===== config.mk =====
export PLATFORM = asap7
export DESIGN_NAME = multicycle_control
export DESIGN_NICKNAME = d
export VERILOG_FILES = /design/src/rtl/rv_ctrl_pkg.sv /design/src/rtl/alu_decoder.sv /design/src/rtl/multicycle_control.sv
export SDC_FILE = /design/constraint.sdc
export NUM_CORES = 1
export LEC_CHECK = 0
export CAP_MARGIN = 20
export CELL_PAD_IN_SITES_DETAIL_PLACEMENT = 0
export CELL_PAD_IN_SITES_GLOBAL_PLACEMENT = 2
export CORE_MARGIN = 1
export CORE_UTILIZATION = 33
export CORNER = BC
export DETAILED_ROUTE_END_ITERATION = 7
export DONT_BUFFER_PORTS = 1
export PLACE_DENSITY_LB_ADDON = 0.1
export SYNTH_ARGS = -nofsm -noshare
export SYNTH_HDL_FRONTEND = slang
export SYNTH_SLANG_ARGS = --single-unit

===== constraint.sdc =====
# times in ps, capacitances in fF
create_clock -name clk -period 163 [get_ports clk]
set_input_delay 16.3 -clock clk [delete_from_list [all_inputs] [get_ports clk]]
set_output_delay 16.3 -clock clk [all_outputs]
set_load 1 [all_outputs]

===== src/rtl/rv_ctrl_pkg.sv =====
// Shared encodings for the multi-cycle RV32I control FSM: opcodes, states, mux selects.
package rv_ctrl_pkg;

  localparam logic [6:0] OpLoad  = 7'b0000011;
  localparam logic [6:0] OpStore = 7'b0100011;
  localparam logic [6:0] OpRtype = 7'b0110011;

  typedef enum logic [3:0] {
    StFetch,
    StDecode,
    StMemAdr,
    StMemRead,
    StMemWb,
    StMemWrite,
    StExecR,
    StAluWb,
    StTrap
  } state_e;

  typedef enum logic [1:0] {
    AluOpAdd,
    AluOpSub,
    AluOpFunc
  } alu_op_e;

  localparam logic [2:0] AluCtlAdd     = 3'b000;
  localparam logic [2:0] AluCtlSub     = 3'b001;
  localparam logic [2:0] AluCtlInvalid = 3'b111;

  localparam logic [1:0] SrcAPc    = 2'b00;
  localparam logic [1:0] SrcAOldPc = 2'b01;
  localparam logic [1:0] SrcARs1   = 2'b10;

  localparam logic [1:0] SrcBRs2  = 2'b00;
  localparam logic [1:0] SrcBImm  = 2'b01;
  localparam logic [1:0] SrcBFour = 2'b10;

  localparam logic [1:0] ImmI = 2'b00;
  localparam logic [1:0] ImmS = 2'b01;

  localparam logic [1:0] ResAluOut    = 2'b00;
  localparam logic [1:0] ResMemData   = 2'b01;
  localparam logic [1:0] ResAluResult = 2'b10;

  // States that stall on memory and are subject to the wait timeout.
  function automatic logic is_wait_state(state_e s);
    return (s == StFetch) || (s == StMemRead) || (s == StMemWrite);
  endfunction

endpackage


===== src/rtl/alu_decoder.sv =====
// Combinational ALU control decode from the FSM's ALU op request and the instruction fields.
module alu_decoder
  import rv_ctrl_pkg::*;
(
  input  alu_op_e     alu_op,
  input  logic [2:0]  func3,
  input  logic [6:0]  func7,
  output logic [2:0]  alu_control
);

  // Only func7[5] distinguishes ADD from SUB in this subset.
  logic w_unused_func7;
  assign w_unused_func7 = ^{func7[6], func7[4:0]};

  always_comb begin
    alu_control = AluCtlAdd;
    unique case (alu_op)
      AluOpAdd: alu_control = AluCtlAdd;
      AluOpSub: alu_control = AluCtlSub;
      AluOpFunc: begin
        if (func3 == 3'b000) begin
          alu_control = func7[5] ? AluCtlSub : AluCtlAdd;
        end else begin
          alu_control = AluCtlInvalid;
        end
      end
      default: alu_control = AluCtlAdd;
    endcase
  end

endmodule


===== src/rtl/multicycle_control.sv =====
// Sequencing FSM for the multi-cycle RV32I core (LW, SW, ADD/SUB), with memory wait timeout.
// Define MULTICYCLE_CTRL_PERF_EN to add the cycle_count/instret_count performance counters.
module multicycle_control
  import rv_ctrl_pkg::*;
#(
  parameter int unsigned WAIT_TIMEOUT = 255
`ifdef MULTICYCLE_CTRL_PERF_EN
  ,
  parameter int unsigned CNT_W = 32
`endif
) (
  input  logic        clk,
  input  logic        rst,
  input  logic [6:0]  op,
  input  logic [2:0]  func3,
  input  logic [6:0]  func7,
  input  logic        mem_ready,
  output logic        pc_write,
  output logic        ir_write,
  output logic        adr_source,
  output logic        mem_write,
  output logic        reg_write,
  output logic [1:0]  alu_src_a,
  output logic [1:0]  alu_src_b,
  output logic [1:0]  imm_source,
  output logic [1:0]  result_src,
  output logic [2:0]  alu_control,
  output logic        instr_retired,
  output logic        trap
`ifdef MULTICYCLE_CTRL_PERF_EN
  ,
  output logic [CNT_W-1:0] cycle_count,
  output logic [CNT_W-1:0] instret_count
`endif
);

  localparam int unsigned WaitW = (WAIT_TIMEOUT > 1) ? $clog2(WAIT_TIMEOUT) : 1;

  state_e           r_state, w_state_next;
  logic [WaitW-1:0] r_wait_cnt, w_wait_next;
  logic             w_timeout;
  alu_op_e          w_alu_op;
  logic [2:0]       w_alu_ctl;

  alu_decoder u_alu_decoder (
    .alu_op      (w_alu_op),
    .func3       (func3),
    .func7       (func7),
    .alu_control (w_alu_ctl)
  );

  always_ff @(posedge clk) begin
    if (rst) begin
      r_state    <= StFetch;
      r_wait_cnt <= '0;
    end else begin
      r_state    <= w_state_next;
      r_wait_cnt <= w_wait_next;
    end
  end

  assign w_timeout = (WAIT_TIMEOUT != 0) && is_wait_state(r_state) && !mem_ready &&
                     (r_wait_cnt == WaitW'(WAIT_TIMEOUT - 1));

  always_comb begin
    w_state_next  = r_state;
    w_alu_op      = AluOpAdd;
    pc_write      = 1'b0;
    ir_write      = 1'b0;
    adr_source    = 1'b0;
    mem_write     = 1'b0;
    reg_write     = 1'b0;
    alu_src_a     = SrcAPc;
    alu_src_b     = SrcBRs2;
    imm_source    = ImmI;
    result_src    = ResAluOut;
    instr_retired = 1'b0;
    trap          = 1'b0;

    unique case (r_state)
      StFetch: begin
        alu_src_b  = SrcBFour;
        result_src = ResAluResult;
        ir_write   = mem_ready;
        pc_write   = mem_ready;
        if (w_timeout)      w_state_next = StTrap;
        else if (mem_ready) w_state_next = StDecode;
      end
      StDecode: begin
        alu_src_a = SrcAOldPc;
        alu_src_b = SrcBImm;
        if (op == OpLoad || op == OpStore) w_state_next = StMemAdr;
        else if (op == OpRtype)            w_state_next = StExecR;
        else                               w_state_next = StTrap;
      end
      StMemAdr: begin
        alu_src_a    = SrcARs1;
        alu_src_b    = SrcBImm;
        imm_source   = (op == OpStore) ? ImmS : ImmI;
        w_state_next = (op == OpStore) ? StMemWrite : StMemRead;
      end
      StMemRead: begin
        adr_source = 1'b1;
        if (w_timeout)      w_state_next = StTrap;
        else if (mem_ready) w_state_next = StMemWb;
      end
      StMemWb: begin
        result_src    = ResMemData;
        reg_write     = 1'b1;
        instr_retired = 1'b1;
        w_state_next  = StFetch;
      end
      StMemWrite: begin
        adr_source    = 1'b1;
        mem_write     = 1'b1;
        instr_retired = mem_ready;
        if (w_timeout)      w_state_next = StTrap;
        else if (mem_ready) w_state_next = StFetch;
      end
      StExecR: begin
        alu_src_a    = SrcARs1;
        alu_src_b    = SrcBRs2;
        w_alu_op     = AluOpFunc;
        w_state_next = StAluWb;
      end
      StAluWb: begin
        result_src    = ResAluOut;
        reg_write     = 1'b1;
        instr_retired = 1'b1;
        w_state_next  = StFetch;
      end
      StTrap: begin
        trap = 1'b1;
      end
      default: w_state_next = StTrap;
    endcase

    alu_control = w_alu_ctl;

    // Reset is synchronous, so mask the stale state's outputs during the reset cycle itself.
    if (rst) begin
      pc_write      = 1'b0;
      ir_write      = 1'b0;
      adr_source    = 1'b0;
      mem_write     = 1'b0;
      reg_write     = 1'b0;
      alu_src_a     = SrcAPc;
      alu_src_b     = SrcBRs2;
      imm_source    = ImmI;
      result_src    = ResAluOut;
      alu_control   = AluCtlAdd;
      instr_retired = 1'b0;
      trap          = 1'b0;
    end
  end

  always_comb begin
    w_wait_next = '0;
    if (is_wait_state(r_state) && !mem_ready && (w_state_next == r_state)) begin
      w_wait_next = r_wait_cnt + WaitW'(1);
    end
  end

`ifdef MULTICYCLE_CTRL_PERF_EN
  logic [CNT_W-1:0] r_cycle_cnt, r_instret_cnt;

  always_ff @(posedge clk) begin
    if (rst) begin
      r_cycle_cnt   <= '0;
      r_instret_cnt <= '0;
    end else if (r_state != StTrap) begin
      r_cycle_cnt <= r_cycle_cnt + CNT_W'(1);
      if (instr_retired) r_instret_cnt <= r_instret_cnt + CNT_W'(1);
    end
  end

  assign cycle_count   = r_cycle_cnt;
  assign instret_count = r_instret_cnt;
`endif

endmodule


==> flow_metrics.py <==
metrics = {
    "clocking": {
        "cts_buffer_depth": 2,
        "htreeDepth": 1,
        "path_clk_slew_ps": 18,
        "cts_sinks": 12,
        "cts-buffers-inserted": 3,
        "cts_hold_buf": 0,
        "tritoncts": "built",
        "clockRootBuffer": "BUFx2",
        "insertion_delay_ps": 30,
    },
    "worst_setup_path": {
        "cp-start-kind": "register",
        "cp.arrival_ps": 175,
        "max_stage_delay_ps": 41,
        "critPathBufInv": 4,
        "critPathLaunch": "r_state[1]",
        "r2r_slack_ps": -18,
        "path_class": "reg2out",
        "reg2regPathDepth": 8,
        "crit_family": "simple AND/OR/NAND/NOR gates",
        "critPathSlowestCell": "DFFHQNx1",
        "worst_ep_required_time_ps": 147,
        "cp_common_cell": "BUFx3",
        "r2r_start": "r_state[1]",
        "critPathCaptureType": "output pin",
        "rr_endpoint": "r_state[1]",
        "crit_end": "alu_control[2]",
        "path_cells": "BUFx3 -> BUFx6f -> INVx3 -> AND4x2 -> AND3x1 -> BUFx3",
        "cp.depth": 6,
        "crit_fanout": 5,
    },
    "route": {
        "drt_pass1_iterations": 3,
        "via_per_inst": 5.82,
        "wl_m2_um": 103,
        "drtIter0Drc": 24,
        "route.m3.wl_um": 156,
        "antenna_left": 0,
        "drc_errors": 0,
        "wl_m4_um": 18,
        "wire_per_inst_um": 1.53,
        "drt_wl_total_um": 299,
        "dr_total_vias": 1140,
    },
    "yosys": {
        "synth.area.top_cells": "DFFHQNx1 26%, AND3x1 11%, AND2x2 6.6%, XOR2x2 4.8%, INVx1 4.6%",
        "ys_warn_count": 1,
        "ys_seq_area_share_pct": 26.4,
        "ys_ff_latch": 12,
        "syn-num-nets": 134,
        "synth_top_area_cell": "DFFHQNx1",
        "synthesis.area_um2": 13.2,
        "yosysUniqueCellTypes": 27,
        "syn_inst": 114,
        "avgSynthCellArea_um2": 0.116,
        "yosysTopAreaCellShare_pct": 26.4,
    },
    "hold_path": {
        "min_path_type": "in2reg",
    },
    "power_and_ir_drop": {
        "p_leak_nw": 14.9,
        "switchingPower_w": 0.0000647,
        "sw_frac_of_total_pct": 26.6,
        "power_density_nw_per_um2": 13200,
        "pwr-share-clk_pct": 32.6,
        "peakVddDrop_uv": 3010,
        "seqPwrFrac_pct": 48.4,
        "pwr-share-comb_pct": 19.1,
        "p_int_w": 0.000178,
    },
    "floorplan": {
        "dieWidth_um": 8.33,
        "num_rows": 23,
        "die_height_um": 8.33,
        "dieArea_um2": 69.4,
        "core_area_um2": 38.9,
        "start_util_pct": 34.0,
        "ios": 38,
    },
    "timing": {
        "finalWorstSetupSlack_ps": -28.8,
        "slew_headroom_pct": 85.8,
        "skew_ps": 1.71,
        "setup_violations": 25,
        "post-route-min-period_ps": 192,
        "hold_viol": 0,
        "grt_setup_unrepaired": "yes",
        "setup-tns-final_ps": -355,
        "post-route-period-util_pct": 118,
        "worst_slew_pin_slew_ps": 45.4,
        "fmax_mhz": 5210,
        "slew_viol_final": 0,
    },
    "cells_and_area": {
        "regArea_um2": 3.53,
        "drive_above_1_share_pct": 57.3,
        "num-nets-final": 171,
        "n_antenna_cell": 0,
        "fill_cells": 221,
        "multi_input_area_um2": 8.57,
        "final-instance-count-excl-fill": 196,
        "area_growth_pct": 39.3,
    },
    "job": {
        "drv_cap": 0,
    },
    "outcome": {
        "status": "complete, but fails checks",
        "violations": "setup timing",
    },
    "global_routing": {
        "grt_pass1_vias": 1168,
        "grt_first_pass_wirelength_um": 489,
        "grt_overflow": 0,
        "grt_max_degree": 10,
        "grt.total_usage_pct": 5.59,
    },
    "placement": {
        "dp.cells": 179,
        "post-place-ws_ps": -6.82,
        "gp_congestion": 0.503,
        "io_buffers": 0,
        "dp_hpwl_um": 231,
    },
}
-- power by group through the flow --
stage / clock (W) / sequential (W) / combinational (W)
after floorplan: 0 / 0.000121 / 0.0000354
after global placement: 0 / 0.000121 / 0.0000426
after detailed placement: 0 / 0.000121 / 0.0000428
after CTS: 0.0000806 / 0.000118 / 0.0000451
after global routing: 0.0000841 / 0.000118 / 0.0000484
final: 0.0000792 / 0.000118 / 0.0000463
-- cell type report --
class                   instances  area share [%]
flip-flops and latches         12            19.1
inverters                      14            3.87
repair buffers                 42            21.2
multi-input cells              77            46.5
tie cells                       1           0.237
well taps                      46            7.27
clock buffers                   4            1.82
-- state kept, by name (all words and copies together) (netlist names) --
signal      count
r_state         4
r_wait_cnt      8
-- how the worst min path moves through the flow --
stage,from,end,slack [ps],depth (start not counted)
CTS,op[5],r_state[2],6,2
detailed placement,op[5],r_state[2],41,2
global route,op[5],r_state[2],5,2
floorplan,rst,r_state[3],39,2
global placement,op[5],r_state[2],41,2
finish,op[5],r_state[2],7,2
-- synthesized netlist by cell type --
cell type  number
OA21x2          6
AND3x1         16
AND2x2         10
OR5x1           1
TIELOx1         1
OA211x2         2
OA31x2          2
AND4x2          3
BUFx4f          2
AO221x2         1
OR2x2           1
NAND2x1         2
AND5x1          3
OR4x1           3
DFFHQNx1       12
NOR2x1          2
NOR3x1          1
AO211x2         1
AO21x1          5
XOR2x2          4
BUFx6f          1
INVx1          14
AND4x1          3
OAI21x1         3
OR3x1           7
BUFx2           7
AOI211x1        1
-- stage by stage --
stage	total power, W	utilization (%)	area [µm²]	hold slack [ps]
detailed placement	0.000164	42.1	16.4	41.1
floorplan	0.000156	-	13.3	39.0
global route	0.000250	47.4	18.4	4.85
CTS	0.000243	46.3	18.0	5.78
finish	0.000243	47.4	18.4	6.82
global placement	0.000164	42.1	16.4	40.9
-- metal layers --
layer | GRT usage [%] | part of all wire, %
M6 | 0 | 0
M3 | 12.1 | 52
M5 | 3.43 | 7.0
M7 | 0 | 0
M2 | 10.2 | 34
M4 | 1.45 | 6.0
-- cell families (layout without fill, tap and decap cells) --
group | Yosys count | after routing | synth area share, %
other | 1 | 1 | 0.330
AND/OR/NAND/NOR | 52 | 52 | 37.1
flip-flops | 12 | 12 | 26.4
XOR/XNOR | 4 | 4 | 4.85
buffers and inverters | 24 | 60 | 11.3
AO/OA/AOI/OAI | 21 | 21 | 19.9
-- cells in the final DEF, fill, tap and decap left out, types with 2 or more instances in the layout --
| master | n |
|---|---|
| BUFx3 | 38 |
| AND3x1 | 15 |
| INVx1 | 11 |
| DFFHQNx1 | 10 |
| AND2x2 | 8 |
| OR3x1 | 7 |
| OA21x2 | 6 |
| AO21x1 | 5 |
| AND4x2 | 4 |
| XOR2x2 | 4 |
| BUFx6f | 4 |
| AND5x1 | 3 |
| OAI21x1 | 3 |
| BUFx2 | 3 |
| AND2x4 | 2 |
| AND4x1 | 2 |
| OR4x1 | 2 |
| OA211x2 | 2 |
| OA31x2 | 2 |
| DFFHQNx2 | 2 |
-- timing repair --
| action | CTS | global route |
|---|---|---|
| pin swaps | 6 | 9 |
| setup buffers | 8 | 5 |
| setup endpoints to repair | 22 | 29 |
| gates resized for setup | 19 | 0 |
Note: power is estimated with default switching activity, not from simulation.
